The PDK used here is IHP SG13G2 with a modified .lib file: the timing, capacitance and power values were changed, while the .lef, .gds and wire RC files are unchanged. All results below are for the modified .lib, and differ from what the original PDK gives.

`src/rtl/expr_arbiter_pkg.sv`:
```
// Shared constants and state encodings for the two-requester expression arbiter.
// Also holds small character-class helpers used by the recognizer.
package expr_arbiter_pkg;

    localparam logic [7:0] ASCII_0    = 8'd48;
    localparam logic [7:0] ASCII_9    = 8'd57;
    localparam logic [7:0] ASCII_PLUS = 8'd43;
    localparam logic [7:0] ASCII_STAR = 8'd42;

    typedef enum logic [1:0] {
        START   = 2'd0,
        DIGIT   = 2'd1,
        OP      = 2'd2,
        ILLEGAL = 2'd3
    } recog_state_e;

    typedef enum logic [1:0] {
        IDLE   = 2'd0,
        STREAM = 2'd1,
        REPORT = 2'd2
    } ctrl_state_e;

    function automatic logic is_digit(input logic [7:0] c);
        return (c >= ASCII_0) && (c <= ASCII_9);
    endfunction

    function automatic logic is_op(input logic [7:0] c);
        return (c == ASCII_PLUS) || (c == ASCII_STAR);
    endfunction

endpackage

```
`src/rtl/expr_recog.sv`:
```
// Recognizer for digit ((+|*) digit)*; advances one character per asserted step.
// sclr restarts the recognizer and wins over a simultaneous step.
module expr_recog
    import expr_arbiter_pkg::*;
(
    input  logic       clk,
    input  logic       clr,
    input  logic       sclr,
    input  logic       step,
    input  logic [7:0] in,
    output logic       accept
);

    recog_state_e state_q;
    recog_state_e state_d;

    // Next-state: ILLEGAL is absorbing until a restart
    always_comb begin
        state_d = state_q;
        if (sclr) begin
            state_d = START;
        end else if (step) begin
            case (state_q)
                START:   state_d = is_digit(in) ? DIGIT : ILLEGAL;
                DIGIT:   state_d = is_op(in)    ? OP    : ILLEGAL;
                OP:      state_d = is_digit(in) ? DIGIT : ILLEGAL;
                ILLEGAL: state_d = ILLEGAL;
                default: state_d = ILLEGAL;
            endcase
        end else begin
            state_d = state_q;
        end
    end

    // State register
    always_ff @(posedge clk or posedge clr) begin
        if (clr) begin
            state_q <= START;
        end else begin
            state_q <= state_d;
        end
    end

    assign accept = (state_q == DIGIT);

endmodule

```
`src/rtl/expr_arbiter.sv`:
```
// Round-robin sharing of one expression recognizer between two byte streams,
// granting whole strings and reporting one (id, accept, length) record per string.
module expr_arbiter
    import expr_arbiter_pkg::*;
#(
    parameter int LEN_W = 8
) (
    input  logic             clk,
    input  logic             clr,
    input  logic             req0_valid,
    input  logic [7:0]       req0_data,
    input  logic             req0_last,
    output logic             req0_ready,
    input  logic             req1_valid,
    input  logic [7:0]       req1_data,
    input  logic             req1_last,
    output logic             req1_ready,
    output logic             res_valid,
    output logic             res_id,
    output logic             res_accept,
    output logic [LEN_W-1:0] res_len,
    input  logic             res_ready
);

    ctrl_state_e      state_q;
    ctrl_state_e      state_d;
    logic             gnt_q;
    logic             gnt_d;
    logic             last_grant_q;
    logic             last_grant_d;
    logic [LEN_W-1:0] len_q;
    logic [LEN_W-1:0] len_d;

    logic             sclr_s;
    logic             step_s;
    logic             valid_s;
    logic             last_s;
    logic [7:0]       data_s;
    logic             accept_s;

    assign valid_s = gnt_q ? req1_valid : req0_valid;
    assign last_s  = gnt_q ? req1_last  : req0_last;
    assign data_s  = gnt_q ? req1_data  : req0_data;

    // Controller next-state, grant choice and length counting
    always_comb begin
        state_d      = state_q;
        gnt_d        = gnt_q;
        last_grant_d = last_grant_q;
        len_d        = len_q;
        sclr_s       = 1'b0;
        step_s       = 1'b0;
        case (state_q)
            IDLE: begin
                if (req0_valid || req1_valid) begin
                    // Contention goes to whoever was not served last
                    gnt_d   = (req0_valid && req1_valid) ? ~last_grant_q : req1_valid;
                    len_d   = {LEN_W{1'b0}};
                    sclr_s  = 1'b1;
                    state_d = STREAM;
                end else begin
                    state_d = IDLE;
                end
            end
            STREAM: begin
                if (valid_s) begin
                    step_s  = 1'b1;
                    len_d   = (&len_q) ? len_q : len_q + {{(LEN_W-1){1'b0}}, 1'b1};
                    state_d = last_s ? REPORT : STREAM;
                end else begin
                    state_d = STREAM;
                end
            end
            REPORT: begin
                if (res_ready) begin
                    last_grant_d = gnt_q;
                    state_d      = IDLE;
                end else begin
                    state_d = REPORT;
                end
            end
            default: begin
                state_d = IDLE;
            end
        endcase
    end

    // Controller registers
    always_ff @(posedge clk or posedge clr) begin
        if (clr) begin
            state_q      <= IDLE;
            gnt_q        <= 1'b0;
            last_grant_q <= 1'b1;
            len_q        <= {LEN_W{1'b0}};
        end else begin
            state_q      <= state_d;
            gnt_q        <= gnt_d;
            last_grant_q <= last_grant_d;
            len_q        <= len_d;
        end
    end

    expr_recog u_recog (
        .clk    (clk),
        .clr    (clr),
        .sclr   (sclr_s),
        .step   (step_s),
        .in     (data_s),
        .accept (accept_s)
    );

    assign req0_ready = (state_q == STREAM) && !gnt_q;
    assign req1_ready = (state_q == STREAM) &&  gnt_q;
    assign res_valid  = (state_q == REPORT);
    assign res_id     = (state_q == REPORT) && gnt_q;
    assign res_accept = (state_q == REPORT) && accept_s;
    assign res_len    = (state_q == REPORT) ? len_q : {LEN_W{1'b0}};

endmodule

```
`config.mk`:
```
export PLATFORM = ihp-sg13g2
export DESIGN_NAME = expr_arbiter
export DESIGN_NICKNAME = d
export VERILOG_FILES = /design/src/rtl/expr_arbiter_pkg.sv /design/src/rtl/expr_recog.sv /design/src/rtl/expr_arbiter.sv
export SDC_FILE = /design/constraint.sdc
export NUM_CORES = 1
export LEC_CHECK = 0
export BUFFER_PORTS_ARGS = -buffer_cell sg13g2_buf_2
export CAP_MARGIN = 30
export CORE_AREA = 18 18 81 84
export DETAILED_ROUTE_END_ITERATION = 12
export DIE_AREA = 0 0 99 102
export GPL_TIMING_DRIVEN = 0
export LIB_FILES = /design/modified/sg13g2_stdcell_typ_1p20V_25C.lib
export PLACE_DENSITY = 0.77
export SLEW_MARGIN = 10
export SYNTH_ARGS = -nofsm -noshare
export SYNTH_HDL_FRONTEND = slang
export SYNTH_SLANG_ARGS = --single-unit
export TNS_END_PERCENT = 50
```
`constraint.sdc`:
```
create_clock -name clk -period 1.95 [get_ports clk]
set_input_delay 0.2925 -clock clk [delete_from_list [all_inputs] [get_ports clk]]
set_output_delay 0.2925 -clock clk [all_outputs]
set_load 0.01 [all_outputs]
```
`ihp-sg13g2_excerpts/config.mk`:
```
# Some lines of ihp-sg13g2/config.mk
# A value set with ?= is a default, which the design's own settings replace.
export DONT_USE_CELLS += \
sg13g2_lgcp_1 \
sg13g2_sighold \
sg13g2_slgcp_1 \
sg13g2_dfrbp_2
export CORE_MARGIN ?= 17.5
export PLACE_DENSITY ?= 0.65
export MIN_ROUTING_LAYER    ?= Metal2
export MAX_ROUTING_LAYER    ?= Metal5
```
`ihp-sg13g2_excerpts/tech.lef`:
```
# Some lines of ihp-sg13g2/lef/sg13g2_tech.lef
LAYER Metal2
  TYPE ROUTING ;
  DIRECTION VERTICAL ;
  PITCH 0.48 ;
  WIDTH 0.20 ;
END Metal2
LAYER Metal3
  TYPE ROUTING ;
  DIRECTION HORIZONTAL ;
  PITCH 0.42 ;
  WIDTH 0.20 ;
END Metal3
LAYER Metal4
  TYPE ROUTING ;
  DIRECTION VERTICAL ;
  PITCH 0.48 ;
  WIDTH 0.20 ;
END Metal4
LAYER Metal5
  TYPE ROUTING ;
  DIRECTION HORIZONTAL ;
  PITCH 0.42 ;
  WIDTH 0.20 ;
END Metal5
# Some lines of ihp-sg13g2/lef/sg13g2_stdcell.lef
SITE CoreSite
  CLASS CORE ;
  SIZE 0.48 BY 3.78 ;
END CoreSite
```
`ihp-sg13g2_excerpts/setRC.tcl`:
```
# Some lines of ihp-sg13g2/setRC.tcl
# Resistance in kohm and capacitance in pF, per um of wire. Final timing uses extracted values instead.
set_layer_rc -layer Metal2 -resistance 2.53519E-03 -capacitance 1.69121E-04
set_layer_rc -layer Metal3 -resistance 1.54329E-03 -capacitance 1.82832E-04
set_layer_rc -layer Metal4 -resistance 6.31424E-04 -capacitance 1.66454E-04
set_layer_rc -layer Metal5 -resistance 6.84051E-04 -capacitance 8.57431E-05
set_wire_rc -signal -resistance 2.07259E-03 -capacitance 1.73072E-04
set_wire_rc -clock -resistance 2.48603E-03 -capacitance 1.44812E-04
```
`ihp-sg13g2_excerpts/modified/cells.lib`:
```
/* modified .lib: these are not the original PDK's values */
/* Excerpt of the modified library that the flow read. It holds, for a selection of cell families,
   the type with the most instances after synthesis of the first run. Some cells of the worst setup
   path after layout of the first run are included. Some of that path's arcs have their delay table,
   with only the index points near the path's slews and loads. The other tables are samples, cut to
   their first index points. Other cells, attributes and tables are omitted. */
/* /design/modified/sg13g2_stdcell_typ_1p20V_25C.lib (modified) */
library (sg13g2_stdcell_typ_1p20V_25C) {
  delay_model : table_lookup;
  capacitive_load_unit (1,pf);
  leakage_power_unit : "1pW";
  time_unit : "1ns";
  voltage_unit : "1V";
  nom_voltage : 1.2;
  power_lut_template (POWER_7x7ds1) {
    variable_1 : input_transition_time;
    variable_2 : total_output_net_capacitance;
  }
  lu_table_template (TIMING_DELAY_7x7ds1) {
    variable_1 : input_net_transition;
    variable_2 : total_output_net_capacitance;
  }
  power_lut_template (passive_POWER_7x1ds1) {
    variable_1 : input_transition_time;
  }
  cell (sg13g2_a21oi_2) {
    area : 14.5152;
    pin (Y) {
      direction : "output";
      function : "!((A1*A2)+B1)";
      timing () {
        related_pin : "A1";
        timing_sense : negative_unate;
        timing_type : combinational;
        cell_fall (TIMING_DELAY_7x7ds1) {
          index_1 ("0.0186, 0.0966");
          index_2 ("0.001, 0.0468");
          values ( \
            "0.0646092, 0.239196", \
            "0.114066, 0.314431" \
          );
        }
      }
    }
    pin (A1) {
      direction : "input";
      capacitance : 0.00540613;
      rise_capacitance : 0.00535504;
      fall_capacitance : 0.0054572;
    }
    pin (A2) {
      direction : "input";
      capacitance : 0.00565466;
      rise_capacitance : 0.00573936;
      fall_capacitance : 0.00556996;
    }
    pin (B1) {
      direction : "input";
      capacitance : 0.0052453;
      rise_capacitance : 0.00537693;
      fall_capacitance : 0.00511366;
    }
  }
  cell (sg13g2_a22oi_1) {
    area : 10.8486;
    cell_leakage_power : 101.371;
    pin (Y) {
      direction : "output";
      function : "!((A1*A2)+(B1*B2))";
    }
    pin (A1) {
      direction : "input";
      capacitance : 0.00288636;
      rise_capacitance : 0.00286493;
      fall_capacitance : 0.00290778;
    }
    pin (A2) {
      direction : "input";
      capacitance : 0.00287899;
      rise_capacitance : 0.00292677;
      fall_capacitance : 0.00283123;
    }
    pin (B1) {
      direction : "input";
      capacitance : 0.00282522;
      rise_capacitance : 0.0029528;
      fall_capacitance : 0.00269765;
    }
    pin (B2) {
      direction : "input";
      capacitance : 0.00280431;
      rise_capacitance : 0.00286327;
      fall_capacitance : 0.00274536;
    }
  }
  cell (sg13g2_and2_1) {
    area : 9.072;
    cell_leakage_power : 66.0528;
    pin (X) {
      direction : "output";
      function : "(A*B)";
      timing () {
        related_pin : "A";
        timing_sense : positive_unate;
        timing_type : combinational;
        cell_rise (TIMING_DELAY_7x7ds1) {
          index_1 ("0.0186, 0.0966");
          index_2 ("0.001, 0.0234");
          values ( \
            "0.078231, 0.159397", \
            "0.116215, 0.198529" \
          );
        }
      }
    }
    pin (A) {
      direction : "input";
      capacitance : 0.00241543;
      rise_capacitance : 0.00241715;
      fall_capacitance : 0.0024137;
    }
    pin (B) {
      direction : "input";
      capacitance : 0.00240931;
      rise_capacitance : 0.00246002;
      fall_capacitance : 0.0023586;
    }
  }
  cell (sg13g2_buf_1) {
    area : 7.2576;
    pin (X) {
      direction : "output";
      function : "A";
      timing () {
        related_pin : "A";
        timing_sense : positive_unate;
        timing_type : combinational;
        cell_fall (TIMING_DELAY_7x7ds1) {
          index_1 ("0.0186, 0.0966, 0.174");
          index_2 ("0.0234, 0.039");
          values ( \
            "0.125154, 0.165618", \
            "0.164878, 0.205419", \
            "0.189618, 0.230286" \
          );
        }
      }
    }
    pin (A) {
      direction : "input";
      capacitance : 0.00192388;
      rise_capacitance : 0.00194882;
      fall_capacitance : 0.00189894;
    }
  }
  cell (sg13g2_buf_16) {
    area : 45.36;
    cell_leakage_power : 928.211;
    pin (X) {
      direction : "output";
      function : "A";
      timing () {
        related_pin : "A";
        timing_sense : positive_unate;
        timing_type : combinational;
        cell_fall (TIMING_DELAY_7x7ds1) {
          index_1 ("0.0186, 0.0966, 0.174");
          index_2 ("0.001, 0.3744, 0.624");
          values ( \
            "0.0732226, 0.15029, 0.191762", \
            "0.116182, 0.19475, 0.23612", \
            "0.144705, 0.225642, 0.267151" \
          );
        }
      }
    }
    pin (A) {
      direction : "input";
      capacitance : 0.0144924;
      rise_capacitance : 0.0147354;
      fall_capacitance : 0.0142494;
    }
  }
  cell (sg13g2_dfrbpq_1) {
    area : 48.9888;
    cell_leakage_power : 311.415;
    pin (Q) {
      direction : "output";
      function : "IQ";
      timing () {
        related_pin : "CLK";
        timing_sense : non_unate;
        timing_type : rising_edge;
        cell_fall (TIMING_DELAY_7x7ds1) {
          index_1 ("0.0186, 0.0966, 0.174");
          index_2 ("0.001, 0.0234, 0.039");
          values ( \
            "0.178971, 0.242577, 0.282728", \
            "0.222597, 0.286349, 0.326659", \
            "0.251925, 0.315644, 0.35591" \
          );
        }
      }
    }
    pin (CLK) {
      direction : "input";
      capacitance : 0.00252041;
      rise_capacitance : 0.00270211;
      fall_capacitance : 0.00230842;
      internal_power () {
        rise_power (passive_POWER_7x1ds1) {
          index_1 ("0.0186, 0.0966, 0.174");
          values ( \
            "0.0108259, 0.0104473, 0.0104732" \
          );
        }
      }
    }
    pin (D) {
      direction : "input";
      capacitance : 0.00129185;
      rise_capacitance : 0.00128267;
      fall_capacitance : 0.00130105;
    }
    pin (RESET_B) {
      direction : "input";
      capacitance : 0.00462886;
      rise_capacitance : 0.0046379;
      fall_capacitance : 0.00462133;
    }
    ff (IQ,IQN) {
      clear : "RESET_B'";
      clocked_on : "CLK";
      next_state : "D";
    }
  }
  cell (sg13g2_inv_1) {
    area : 5.4432;
    cell_leakage_power : 38.432;
    pin (Y) {
      direction : "output";
      function : "!(A)";
      timing () {
        related_pin : "A";
        timing_sense : negative_unate;
        timing_type : combinational;
        cell_rise (TIMING_DELAY_7x7ds1) {
          index_1 ("0.0186, 0.0966");
          index_2 ("0.001, 0.0234, 0.039");
          values ( \
            "0.0226212, 0.0933866, 0.140951", \
            "0.0438167, 0.140117, 0.189576" \
          );
        }
      }
    }
    pin (A) {
      direction : "input";
      capacitance : 0.00352696;
      rise_capacitance : 0.00359062;
      fall_capacitance : 0.00346332;
    }
  }
  cell (sg13g2_nand2_1) {
    area : 7.2576;
    cell_leakage_power : 43.8726;
    pin (Y) {
      direction : "output";
      function : "!(A*B)";
    }
    pin (A) {
      direction : "input";
      capacitance : 0.00253962;
      rise_capacitance : 0.00257632;
      fall_capacitance : 0.00250291;
    }
    pin (B) {
      direction : "input";
      capacitance : 0.00262075;
      rise_capacitance : 0.00272451;
      fall_capacitance : 0.00251698;
    }
  }
  cell (sg13g2_nand2b_2) {
    area : 14.5152;
    pin (Y) {
      direction : "output";
      function : "!(!A_N*B)";
      timing () {
        related_pin : "A_N";
        timing_sense : positive_unate;
        timing_type : combinational;
        cell_fall (TIMING_DELAY_7x7ds1) {
          index_1 ("0.0966, 0.174");
          index_2 ("0.001, 0.0468, 0.078");
          values ( \
            "0.233759, 0.432865, 0.560505", \
            "0.283709, 0.485266, 0.612951" \
          );
        }
      }
    }
    pin (A_N) {
      direction : "input";
      capacitance : 0.00193572;
      rise_capacitance : 0.00196424;
      fall_capacitance : 0.00190721;
    }
    pin (B) {
      direction : "input";
      capacitance : 0.00494178;
      rise_capacitance : 0.00502337;
      fall_capacitance : 0.00486019;
    }
  }
  cell (sg13g2_nor2_1) {
    area : 7.2576;
    cell_leakage_power : 40.6325;
    pin (Y) {
      direction : "output";
      function : "!(A+B)";
      timing () {
        related_pin : "A";
        timing_sense : negative_unate;
        timing_type : combinational;
        cell_rise (TIMING_DELAY_7x7ds1) {
          index_1 ("0.0186, 0.0966, 0.174");
          index_2 ("0.001, 0.0234, 0.039");
          values ( \
            "0.0583076, 0.240355, 0.365147", \
            "0.0911987, 0.283616, 0.408828", \
            "0.109071, 0.321362, 0.448172" \
          );
        }
      }
      internal_power () {
        related_pin : "B";
        rise_power (POWER_7x7ds1) {
          index_1 ("0.0186, 0.0966");
          index_2 ("0.001, 0.0234, 0.039");
          values ( \
            "0.00272673, 0.00323673, 0.0032398", \
            "0.0026249, 0.00292754, 0.0029709" \
          );
        }
      }
    }
    pin (A) {
      direction : "input";
      capacitance : 0.00291905;
      rise_capacitance : 0.00289169;
      fall_capacitance : 0.00294641;
    }
    pin (B) {
      direction : "input";
      capacitance : 0.0028023;
      rise_capacitance : 0.00287306;
      fall_capacitance : 0.00273153;
    }
  }
  cell (sg13g2_o21ai_1) {
    area : 9.072;
    cell_leakage_power : 77.2504;
    pin (Y) {
      direction : "output";
      function : "!((A1+A2)*B1)";
      timing () {
        related_pin : "A1";
        timing_sense : negative_unate;
        timing_type : combinational;
        cell_rise (TIMING_DELAY_7x7ds1) {
          index_1 ("0.0186, 0.0966");
          index_2 ("0.001, 0.0234, 0.039");
          values ( \
            "0.0681783, 0.2281, 0.337604", \
            "0.0972553, 0.261153, 0.370945" \
          );
        }
      }
      internal_power () {
        related_pin : "B1";
        rise_power (POWER_7x7ds1) {
          index_1 ("0.0186, 0.0966, 0.174");
          index_2 ("0.001, 0.0234, 0.039");
          values ( \
            "0.00127734, 0.0016647, 0.00165895", \
            "0.00116167, 0.00148667, 0.00151607", \
            "0.0012735, 0.00137757, 0.00148041" \
          );
        }
      }
    }
    pin (A1) {
      direction : "input";
      capacitance : 0.0030344;
      rise_capacitance : 0.00311776;
      fall_capacitance : 0.00295103;
    }
    pin (A2) {
      direction : "input";
      capacitance : 0.00300654;
      rise_capacitance : 0.00317479;
      fall_capacitance : 0.00283829;
    }
    pin (B1) {
      direction : "input";
      capacitance : 0.00288867;
      rise_capacitance : 0.00296966;
      fall_capacitance : 0.00280768;
    }
  }
  cell (sg13g2_or2_1) {
    area : 9.072;
    cell_leakage_power : 79.2775;
    pin (X) {
      direction : "output";
      function : "(A+B)";
      timing () {
        related_pin : "B";
        timing_sense : positive_unate;
        timing_type : combinational;
        cell_rise (TIMING_DELAY_7x7ds1) {
          index_1 ("0.174, 0.3294, 0.6408");
          index_2 ("0.001, 0.0234");
          values ( \
            "0.203729, 0.330671", \
            "0.259728, 0.393228", \
            "0.336118, 0.484348" \
          );
        }
      }
    }
    pin (A) {
      direction : "input";
      capacitance : 0.00209844;
      rise_capacitance : 0.00209041;
      fall_capacitance : 0.00210646;
    }
    pin (B) {
      direction : "input";
      capacitance : 0.00195255;
      rise_capacitance : 0.00199662;
      fall_capacitance : 0.00190848;
    }
  }
}
```
The following results are with the modified .lib, not the original.
* Word-level counts from Yosys, hierarchy flattened
Cells that the tools add are included.
** Word-level totals
- Register bits after elaboration :: 14
- Logic and storage cells :: 60
- Output and inout bits :: 13
- Bits of input ports :: 23
** Cells by class
- Mux-type cells :: 23
- Bitwise operators :: 1
- Eq/ne operators :: 10
- Reductions and logical operators :: 18
- $add $sub $neg :: 1
- Order comparisons :: 2
** Operators by type and width (number)
- $mux 8 :: 5
- $eq 8x6->1 const B :: 2
- $pmux 8 s2 :: 1
- $mux 2 :: 6
- $pmux 2 s3 :: 2
- $mux 1 :: 9
- $add 8x1->8 const B :: 1
- $ge 8x6->1 const B :: 1
- $le 8x6->1 const B :: 1
- $reduce_and 8->1 :: 1
- $eq 2x2->1 const B :: 3
- $logic_and 1x1->1 :: 6
- $ne 2x2->1 const B :: 3
- $eq 2x1->1 const B :: 2
- $logic_not 2->1 :: 2
- $reduce_and 2->1 :: 2
- $reduce_and 4->1 :: 1
- $reduce_bool 2->1 :: 2
- $logic_or 1x1->1 :: 2
- $reduce_or 2->1 :: 1
- $logic_not 1->1 :: 1
- $not 1->1 :: 1

* Longest topological paths before layout
Gate-level depths: netlist of the first run.
- Depth in word-level cells :: 7
- Mapped depth :: 6
- Gate-level depth less buffers :: 5

* Cells and area by module
Synthesis of the first run repeated with hierarchy kept, for this count alone.
** Second synthesis, totals
- Cell total of the unflattened synthesis :: 121
- Area, all modules :: 1772.5 µm²
** By module, submodules not included
- expr_arbiter :: area an instance 1520.3 µm², cells each 104, instances 1
- expr_recog :: area an instance 252.2 µm², cells each 17, instances 1

* Worst setup path after synthesis of the first run
No wires, ideal clock.
- Kind :: reg2reg
- Start point :: reg gnt_q
- End point :: reg len_q[6]
- Slack :: 347 ps
- Cell stages (with the launch flop) :: 7
- Data arrival time :: 1441 ps
- Period minus slack after synthesis :: 1603 ps
- Path through :: dfrbpq_1 buf_16 nand2b_2 a221oi_1 or2_1 buf_8 a21oi_2
** On the way
- Longest elaborated chain between the ends :: 3
** Ends and longest elaborated chain
- start, declared :: RTL line expr_arbiter.sv:27 : logic gnt_q;
- start signal, assigned :: RTL line expr_arbiter.sv:97 : gnt_q <= gnt_d;
- $mux 1 :: RTL line expr_arbiter.sv:41 : assign valid_s = gnt_q ? req1_valid : req0_valid;
- $ne 2x2->1 (no source line)
- $reduce_and 4->1 (no source line)
- end signal, assigned :: RTL line expr_arbiter.sv:94 : len_q <= {LEN_W{1'b0}};
- end signal, assigned :: RTL line expr_arbiter.sv:99 : len_q <= len_d;
- end, declared :: RTL line expr_arbiter.sv:31 : logic [LEN_W-1:0] len_q;
No other way between the ends.
A chain may end at the register's enable or synchronous reset.

* Worst setup path after layout of the first run
Same ends and word-level chain as after synthesis.

* Cells and area after synthesis of the first run, for the excerpt's cell types
** Cells by type
- nor2_1 :: number 17, area 123.4 µm²
- o21ai_1 :: number 15, area 136.1 µm²
- dfrbpq_1 :: number 14, area 685.8 µm²
- nand2_1 :: number 12, area 87.1 µm²
- inv_1 :: number 12, area 65.3 µm²
- a22oi_1 :: number 7, area 75.9 µm²
- and2_1 :: number 6, area 54.4 µm²
- nand2b_2 :: number 2, area 29.0 µm²
- or2_1 :: number 2, area 18.1 µm²
- buf_16 :: number 1, area 45.4 µm²
- a21oi_2 :: number 1, area 14.5 µm²
- other types (14) :: number 31, area 346.6 µm²
- total :: number 120, area 1681.7 µm²

* Slew, load and delay along the final worst setup path of the first run
Extracted parasitics: loads include the wires, and delays are computed at the effective capacitance, not at the whole load.
** Launch
- Kind :: reg2reg
- Clock arrival at the launching flip-flop :: 0.1963 ns
** Arcs
- dfrbpq_1 :: arc CLK->Q, transitions rise->fall, wire delay to the input 0.0000 ns, slew at the input 0.0758 ns, load 0.0152 pF, arc delay 0.2511 ns
- buf_16 :: arc A->X, transitions fall->fall, wire delay to the input 0.0002 ns, slew at the input 0.0633 ns, load 0.0118 pF, arc delay 0.1001 ns
- buf_1 :: arc A->X, transitions fall->fall, wire delay to the input 0.0000 ns, slew at the input 0.0230 ns, load 0.0336 pF, arc delay 0.1535 ns
- nand2b_2 :: arc A_N->Y, transitions fall->fall, wire delay to the input 0.0004 ns, slew at the input 0.1267 ns, load 0.0179 pF, arc delay 0.3271 ns
- a221oi_1 :: arc A1->Y, transitions fall->rise, wire delay to the input 0.0001 ns, slew at the input 0.1296 ns, load 0.0057 pF, arc delay 0.3342 ns
- or2_1 :: arc B->X, transitions rise->rise, wire delay to the input 0.0000 ns, slew at the input 0.2587 ns, load 0.0085 pF, arc delay 0.2781 ns
- buf_8 :: arc A->X, transitions rise->rise, wire delay to the input 0.0001 ns, slew at the input 0.0947 ns, load 0.0281 pF, arc delay 0.1200 ns
- a21oi_2 :: arc A1->Y, transitions rise->fall, wire delay to the input 0.0004 ns, slew at the input 0.0349 ns, load 0.0042 pF, arc delay 0.0877 ns
** At the end point
- Data arrival time :: 1.8491 ns
- Data required time :: 2.0206 ns
- Slack :: 0.1714 ns

The following results are with the modified .lib, not the original.
==> results.py, run 1 <==
metrics = {
    "placement": {
        "postPlaceCellArea_mm2": 0.00201,
        "post-place-cells": 157,
        "gp_congestion": 0.459,
        "hpwl_um": 2910,
        "numPortBuffers": 33,
    },
    "sta": {
        "worst_slew_pin_slew_ns": 0.437,
        "fmax_mhz": 562,
        "rsz0062_at_grt": "no",
        "maxSlewViolCount": 0,
        "drv_fanout": 0,
        "slew_headroom_pct": 82.6,
        "hold_viol_final": 0,
        "fin_worst_skew_ns": 0.0140,
        "fin_hold_ws_ns": 0.248,
        "fin_crit_sh_pct": 91.2,
        "fin_crit_ns": 1.78,
        "setup_viol": 0,
    },
    "layout": {
        "insertedDiodeCount": 0,
        "mostFrequentLayoutCell": "buf_2",
        "layout-drive-gt1-share_pct": 29.0,
        "areaGrowthSynthToFinish_pct": 23.0,
        "final_cells": 162,
        "final_cell_mix": "38 x buf_2, 17 x nor2_1, 15 x o21ai_1",
        "fin_nets": 187,
        "design_area_mm2": 0.00207,
        "num-fill-cells": 244,
        "postLayoutCoreUtil_pct": 51.6,
    },
    "power": {
        "pwr_density_cell_mw_per_mm2": 530,
        "power_mw": 1.10,
        "leakage_nw": 106,
        "ir_worst_vdd_mv": 7.21,
    },
    "setup_path": {
        "cp.arrival_ns": 1.85,
        "required_ns": 2.02,
        "worstSetupStartpointType": "flip-flop",
        "end_kind": "flip-flop",
        "critical_path_class": "flip-flop to flip-flop",
        "cp_max_fo": 8,
    },
    "global_routing": {
        "grt_pass1_wl_um": 5800,
        "grt_max_degree": 9,
        "grt_usage_pct": 5.13,
        "overflow": 0,
        "antenna_found_initial": 0,
        "grt_pass1_vias": 933,
    },
    "logic_synthesis": {
        "synth.distinct_cells": 25,
        "synth_top_cell_by_area": "dfrbpq_1",
        "ys.flop_type": "dfrbpq_1",
        "seq_area_frac_synth_pct": 40.8,
        "synthCells": 120,
        "synth_fp_nets": 143,
        "avgSynthCellArea_um2": 14.0,
        "synthTopCellsByArea": "dfrbpq_1 41%, o21ai_1 8.1%, nor2_1 7.3%, nand2_1 5.2%, a22oi_1 4.5%",
        "synth_top_cell_area_share_pct": 40.8,
        "synth_area_mm2": 0.00168,
        "synth-seq-cells": 14,
        "synth_warnings": 1,
    },
    "floorplan": {
        "dieArea_mm2": 0.0101,
        "tapCellCount": 0,
        "fp.coreArea_mm2": 0.00401,
        "chipWidth_um": 99,
        "io_pins": 36,
        "initial_core_util_pct": 41.9,
        "fp-row-count": 17,
        "die_h_um": 102,
    },
    "clocking": {
        "numCtsBuffers": 3,
        "clk_latency_ns": 0.21,
        "htree_num_levels": 1,
        "cts_tree": "done",
        "cts.clk_slew.worst_paths_ns": 0.09,
        "cts_buffer_depth": 2,
        "ctsHoldBuffers": 0,
        "cts.sinks": 14,
        "cts_root_buf": "buf_2",
    },
    "flow_run": {
        "maxCapViolations": 0,
    },
    "drt": {
        "ant_nets": 0,
        "first_iter_violations": 35,
        "vias": 945,
        "vias_per_cell": 5.83,
        "wl_metal3_um": 1310,
        "dr.pass1.iters": 4,
        "post_drt_wl_per_cell_um": 21.9,
        "drt_wl_total_um": 3540,
        "drc": 0,
        "wl_metal4_um": 77,
        "wirelength_metal2_um": 2160,
    },
    "status": {
        "status": "completed",
    },
    "hold_path": {
        "hold_class": "primary input to flip-flop",
    },
}
## cells in the mapped netlist, types with 2 or more instances
library cell / instances
nand2_1: 12
o21ai_1: 15
a21oi_1: 4
inv_1: 12
nor2_1: 17
a21o_1: 2
nand4_1: 3
nor4_1: 3
dfrbpq_1: 14
nand3_1: 4
or2_1: 2
and4_1: 2
nor2b_1: 3
nand2b_2: 2
nand2b_1: 4
a22oi_1: 7
and2_1: 6
## cell type report
type	instances	area, um2	area share, %
multi-input cells	91	867	41.9
flip-flops and latches	14	686	33.2
clock buffers	3	27.2	1.32
plain buffers	3	78.0	3.77
repair buffers	39	345	16.7
inverters	12	65.3	3.16
## logic make-up (layout without fill, tap and decap cells)
| group | after synthesis | in the layout | share of synthesized area (%) |
|---|---|---|---|
| compound gates | 30 | 30 | 18.0 |
| buf+inv | 15 | 57 | 8.52 |
| flops | 14 | 14 | 40.8 |
| simple gates | 61 | 61 | 32.7 |
## per-stage QoR
step                worst slack, ns  setup TNS [ns]
floorplan                     0.347               0
global placement              0.236               0
detailed placement         -0.00392        -0.00392
CTS                          0.0378               0
global route                 0.0143               0
finish                        0.171               0
## sequential cells by signal, indices dropped and copies added, names as in the netlist
register         count
u_recog.state_q      2
gnt_q                1
len_q                8
state_q              2
last_grant_q         1
## worst max-delay path: stages (launching register included)
cell	delay [ns]
dfrbpq_1	0.25
buf_16	0.10
buf_1	0.15
nand2b_2	0.33
a221oi_1	0.33
or2_1	0.28
buf_8	0.12
a21oi_2	0.09
## path summary, 6_finish.rpt
kind | from | to | slack [ns] | cells after the start
setup / recovery | gnt_q | len_q[6] | 0.17 | 7
hold / removal | res_ready | state_q[1] | 0.25 | 2
setup reg to reg | gnt_q | len_q[6] | 0.17 | 7
hold reg to reg | last_grant_q | last_grant_q | 0.38 | 2
max in group asynchronous | clr | gnt_q | 1.30 | 3
min in group asynchronous | clr | state_q[0] | 0.57 | 3
## power breakdown
group          switching [mW]  total, mW  internal (mW)
Sequential             0.0474      0.560          0.513
Combinational           0.240      0.460          0.220
Clock                  0.0544     0.0771         0.0226
## what timing repair did
item                                   CTS  global route
setup buffers                            1             1
pin swaps                                1             1
endpoints found under the hold margin    0             0
setup endpoints to repair                1             6
gates resized for setup                  0             3
## layer usage
metal / GRT usage (%) / up-vias / share of wire, %
Metal2: 14.0 / 418 / 61
Metal3: 7.25 / 18 / 37
Metal5: 0 / - / 0
Metal1: - / 509 / -
Metal4: 0 / 0 / 2.2
Note: power is estimated with default switching activity, not from simulation.
==> run 2, diff against run 1 <==
REMOVE_ABC_BUFFERS = 1   (was unset)
The following results are with the modified .lib, not the original.
==> run 2 against run 1 <==
Net effect:
- clock-buffer cell count unchanged
- register-to-register slack worse by 0.04 ns
- worst setup slack worse by 0.036 ns
- first-iteration DRC count up 120%
- routed wire length up 1.6%
- via count up 0.32%
- cell count down 1.2%
- design area down 3.6%
- critical path type unchanged
- largest cell class unchanged
- largest power group unchanged
==> results.py, run 2 (synthesis gave the netlist of run 1 again) <==
metrics = {
    "drt": {
        "wl_metal3_um": 1720,
        "drc": 0,
        "drt_wl_total_um": 3600,
        "ant_nets": 0,
        "vias_per_cell": 5.93,
        "dr.pass1.iters": 4,
        "wl_metal4_um": 105,
        "post_drt_wl_per_cell_um": 22.5,
        "wirelength_metal2_um": 1780,
        "first_iter_violations": 78,
        "vias": 948,
    },
    "layout": {
        "design_area_mm2": 0.00199,
        "layout-drive-gt1-share_pct": 26.9,
        "largest_reg_flops": 8,
        "final_cell_mix": "36 x buf_2, 17 x nor2_1, 15 x o21ai_1",
        "fin_nets": 185,
        "num-fill-cells": 256,
        "insertedDiodeCount": 0,
        "mostFrequentLayoutCell": "buf_2",
        "areaGrowthSynthToFinish_pct": 18.6,
        "regMostFlops": "len_q",
        "largestRegisters": "len_q: 8 flops, state_q: 2 flops, u_recog.state_q: 2 flops",
    },
    "sta": {
        "fin_crit_ns": 1.81,
        "maxSlewViolCount": 0,
        "hold_viol_final": 0,
        "fin_crit_sh_pct": 93.0,
        "setup_viol": 0,
        "fin_worst_skew_ns": 0.0103,
        "drv_fanout": 0,
        "slew_headroom_pct": 78.8,
        "fmax_mhz": 551,
        "tns_ns": 0,
        "fin_hold_ws_ns": 0.252,
        "rsz0062_at_grt": "no",
        "worst_slew_pin_slew_ns": 0.531,
    },
    "floorplan": {
        "die_h_um": 102,
        "chipWidth_um": 99,
        "io_pins": 36,
        "fp.coreArea_mm2": 0.00401,
        "tapCellCount": 0,
        "initial_core_util_pct": 41.9,
        "dieArea_mm2": 0.0101,
        "fp-row-count": 17,
    },
    "clocking": {
        "cts_tree": "done",
        "clk_latency_ns": 0.20,
        "cts.sinks": 14,
        "cts.clk_slew.worst_paths_ns": 0.09,
        "cts_root_buf": "buf_2",
        "htree_num_levels": 1,
        "numCtsBuffers": 3,
        "cts_buffer_depth": 2,
    },
    "setup_path": {
        "cpPeakStageDelay_ns": 0.37,
        "critical_path_class": "flip-flop to flip-flop",
        "cp.arrival_ns": 1.87,
        "cp_max_fo": 8,
        "end_kind": "flip-flop",
        "reg2reg_from": "gnt_q",
        "crit_chain": "buf_1 -> nand2b_2 -> a221oi_1 -> or2_2 -> buf_1 -> o21ai_1",
        "worstSetupStartpointType": "flip-flop",
        "required_ns": 2.00,
        "startpoint": "gnt_q",
        "critPathSlowestCell": "a221oi_1",
        "crit_path_frequent_cell": "buf_1",
    },
    "global_routing": {
        "grt_max_degree": 9,
        "overflow": 0,
        "grt_pass1_vias": 992,
        "grt_usage_pct": 5.29,
        "antenna_found_initial": 0,
        "grt_pass1_wl_um": 5950,
    },
    "power": {
        "leakage_nw": 109,
        "power_mw": 1.06,
        "pwr_density_cell_mw_per_mm2": 529,
        "ir_worst_vdd_mv": 5.80,
    },
    "hold_path": {
        "hp-start": "res_ready",
        "hold_class": "primary input to flip-flop",
    },
    "placement": {
        "postPlaceCellArea_mm2": 0.00193,
        "numPortBuffers": 33,
        "gp_congestion": 0.564,
        "hpwl_um": 2960,
    },
    "status": {
        "status": "completed",
    },
    "flow_run": {
        "maxCapViolations": 0,
    },
}
-- run 2: cell types whose count changed in the layout (fill, tap and decap cells not counted), sizes merged --
cell	delta
buf	-2
-- run 2: worst paths after layout --
check,endpoint,slack (ns),cells after the start
max,len_q[4],0.14,6
max in group asynchronous,len_q[2],1.26,3
max reg2reg,len_q[4],0.14,6
min,state_q[1],0.25,2
min in group asynchronous,u_recog.state_q[1],0.57,3
min reg2reg,len_q[7],0.37,1
-- run 2: critical path: cells and delay by family, from the launching register on --
kind,cells,cell delay [ns]
buf+inv,2,0.30
simple gates,2,0.68
flops,1,0.25
compound gates,2,0.43
-- run 2: where the power goes --
group | internal [mW] | total, mW | switching, mW
clock | 0.0225 | 0.0733 | 0.0507
sequential | 0.513 | 0.562 | 0.0494
combinational | 0.185 | 0.420 | 0.235
-- run 2: layout make-up --
cell class	instances	area [um2]	area share (%)
multi-input combinational	91	865	43.4
clock buffer	3	27.2	1.36
timing repair buffer	40	350	17.6
sequential	14	686	34.4
inverter	12	65.3	3.28
-- run 2: per-stage QoR --
stage	setup slack, ns	std cells	util (%)
finish	0.136	160	49.7
global route	0.0165	160	49.7
CTS	0.106	160	49.5
detailed placement	-0.0539	154	48.2
global placement	0.0961	150	47.5
floorplan	0.328	117	-
-- run 2: per-layer routing --
metal / track usage, % / share of wire, %
Metal2: 12.7 / 49
Metal3: 8.70 / 48
Metal4: 0.0940 / 2.9
Metal5: 0 / 0
-- run 2: what timing repair did --
item | CTS | global route
hold buffers | 0 | 0
resized for setup | 1 | 2
pin swaps | 2 | 2
setup buffers | 3 | 0
setup endpoints to repair | 4 | 6
==> run 3, diff against run 2 <==
==> constraint.sdc (replaced) <==
create_clock -name clk -period 1.95 [get_ports clk]
set_input_delay 0.39 -clock clk [delete_from_list [all_inputs] [get_ports clk]]
set_output_delay 0.39 -clock clk [all_outputs]
set_load 0.01 [all_outputs]
The following results are with the modified .lib, not the original.
==> run 3 against run 2 <==
Net effect:
- clock power barely moved
- largest cell class unchanged
- highest routed layer unchanged
- critical path type unchanged
- combinational power hardly changed
- largest power group unchanged
- clock-buffer cell count did not move
- critical endpoint unchanged
==> results.py, run 3 (synthesis gave the netlist of run 1 again) <==
metrics = {
    "sta": {
        "hold_viol_final": 0,
        "fmax_mhz": 558,
        "fin_crit_ns": 1.79,
        "worst_slew_pin_slew_ns": 0.527,
        "rsz0062_at_grt": "yes",
        "fin_crit_sh_pct": 91.9,
        "maxSlewViolCount": 0,
        "drv_fanout": 0,
        "fin_worst_skew_ns": 0.0103,
        "fin_ws_ns": 0.158,
        "slew_headroom_pct": 79.0,
        "setup_viol": 0,
    },
    "setup_path": {
        "end_kind": "flip-flop",
        "cp.arrival_ns": 1.85,
        "cp_max_fo": 8,
        "critical_path_class": "flip-flop to flip-flop",
        "reg2reg_from": "gnt_q",
        "required_ns": 2.00,
        "reg2reg_slack_ns": 0.16,
        "worstSetupStartpointType": "flip-flop",
        "reg2reg_depth": 6,
        "timing.rr.end": "len_q[4]",
    },
    "layout": {
        "fin_nets": 185,
        "areaGrowthSynthToFinish_pct": 18.6,
        "regMostFlops": "len_q",
        "mostFrequentLayoutCell": "buf_2",
        "layout-drive-gt1-share_pct": 26.9,
        "largestRegisters": "len_q: 8 flops, state_q: 2 flops, u_recog.state_q: 2 flops",
        "insertedDiodeCount": 0,
        "largest_reg_flops": 8,
        "final_cell_mix": "36 x buf_2, 17 x nor2_1, 15 x o21ai_1",
        "final_cells": 160,
    },
    "global_routing": {
        "use_metal3_pct": 8.70,
        "antenna_found_initial": 0,
        "busiest_layer": "Metal2",
        "grt_util_metal4_pct": 0.0940,
        "grt_max_degree": 9,
        "grt_pass1_wl_um": 5950,
        "overflow": 0,
        "use_metal2_pct": 12.7,
        "grt_usage_pct": 5.29,
        "grt_pass1_vias": 992,
    },
    "drt": {
        "post_drt_wl_per_cell_um": 22.4,
        "drc": 0,
        "wirelength_metal2_um": 1760,
        "ant_nets": 0,
        "first_iter_violations": 77,
        "drt_wl_total_um": 3590,
        "vias": 948,
        "wl_metal4_um": 113,
        "wl_metal3_um": 1710,
        "dr.pass1.iters": 4,
        "vias_per_cell": 5.93,
    },
    "power": {
        "pwr_density_cell_mw_per_mm2": 529,
        "leakage_nw": 109,
        "swShare_pct": 31.7,
        "power.switching_mw": 0.334,
        "internal_power_mw": 0.720,
        "p_clk_share_pct": 7.0,
        "seqPwrFrac_pct": 53.4,
        "ir_worst_vdd_mv": 5.76,
        "pwr-share-comb_pct": 39.7,
    },
    "flow_run": {
        "maxCapViolations": 0,
    },
    "placement": {
        "gp_congestion": 0.564,
        "post-place-cells": 154,
        "numPortBuffers": 33,
        "hpwl_um": 2960,
        "dpl_worst_slack_ns": -0.0539,
    },
    "clocking": {
        "cts.clk_slew.worst_paths_ns": 0.09,
        "htree_num_levels": 1,
        "cts_tree": "done",
        "clk_latency_ns": 0.20,
        "cts.sinks": 14,
        "numCtsBuffers": 3,
        "cts_buffer_depth": 2,
        "cts_root_buf": "buf_2",
    },
    "floorplan": {
        "dieArea_mm2": 0.0101,
        "io_pins": 36,
        "initial_core_util_pct": 41.9,
        "die_h_um": 102,
        "chipWidth_um": 99,
        "fp-row-count": 17,
        "tapCellCount": 0,
        "fp.coreArea_mm2": 0.00401,
    },
    "status": {
        "status": "completed",
    },
    "hold_path": {
        "hp-start": "res_ready",
        "holdPathStages": 2,
        "hold_class": "primary input to flip-flop",
        "hold_path_end": "state_q[1]",
    },
}
## run 3: metrics by stage
step | hold WS, ns | utilization [%] | setup TNS [ns] | instance area (um2) | power, mW
after floorplan | 0.313 | - | 0 | 1600 | 0.839
after global placement | 0.343 | 47.5 | 0 | 1900 | 0.944
after detailed placement | 0.342 | 48.2 | -0.0539 | 1930 | 0.966
after CTS | 0.351 | 49.5 | 0 | 1980 | 1.05
after global routing | 0.338 | 49.7 | -0.00247 | 1990 | 1.13
final | 0.350 | 49.7 | 0 | 1990 | 1.05
## run 3: layer usage
layer | part of all wire [%] | vias up
Metal1 | - | 505
Metal2 | 49 | 416
Metal3 | 48 | 27
Metal4 | 3.2 | 0
Metal5 | 0 | -
## run 3: worst max path at each step
| stage | from | endpoint | slack [ns] | cells after the start |
|---|---|---|---|---|
| detailed placement | gnt_q | len_q[6] | -0.05 | 5 |
| global placement | req1_valid | len_q[6] | 0.04 | 5 |
| finish | gnt_q | len_q[4] | 0.16 | 6 |
| CTS | state_q[0] | res_len[5] | 0.08 | 4 |
| floorplan | gnt_q | len_q[6] | 0.33 | 4 |
| global route | len_q[1] | len_q[7] | -0.002 | 4 |
## run 3: power groups by stage
| stage | Clock, mW | Sequential [mW] | Combinational (mW) |
|---|---|---|---|
| floorplan | 0 | 0.568 | 0.271 |
| global placement | 0 | 0.584 | 0.360 |
| detailed placement | 0 | 0.571 | 0.395 |
| CTS | 0.0749 | 0.562 | 0.411 |
| global route | 0.0865 | 0.571 | 0.477 |
| finish | 0.0733 | 0.563 | 0.418 |
## run 3: area by class of cell
type / instances / area [um2]
timing repair buffer: 40 / 350
multi-input combinational: 91 / 865
fill: 256 / 2020
sequential: 14 / 686
inverter: 12 / 65.3
clock buffer: 3 / 27.2
## run 3: repair_timing
item	4_1_cts	5_1_grt
gates resized for setup	1	2
setup buffers	3	0
hold buffers	0	0
setup endpoints to repair	4	7
pin swaps	2	1
## run 3: worst max-delay path, stage by stage, from the launching register on
cell,delay (ns)
dfrbpq_1,0.25
buf_1,0.17
nand2b_2,0.34
a221oi_1,0.36
or2_2,0.34
buf_1,0.13
o21ai_1,0.06
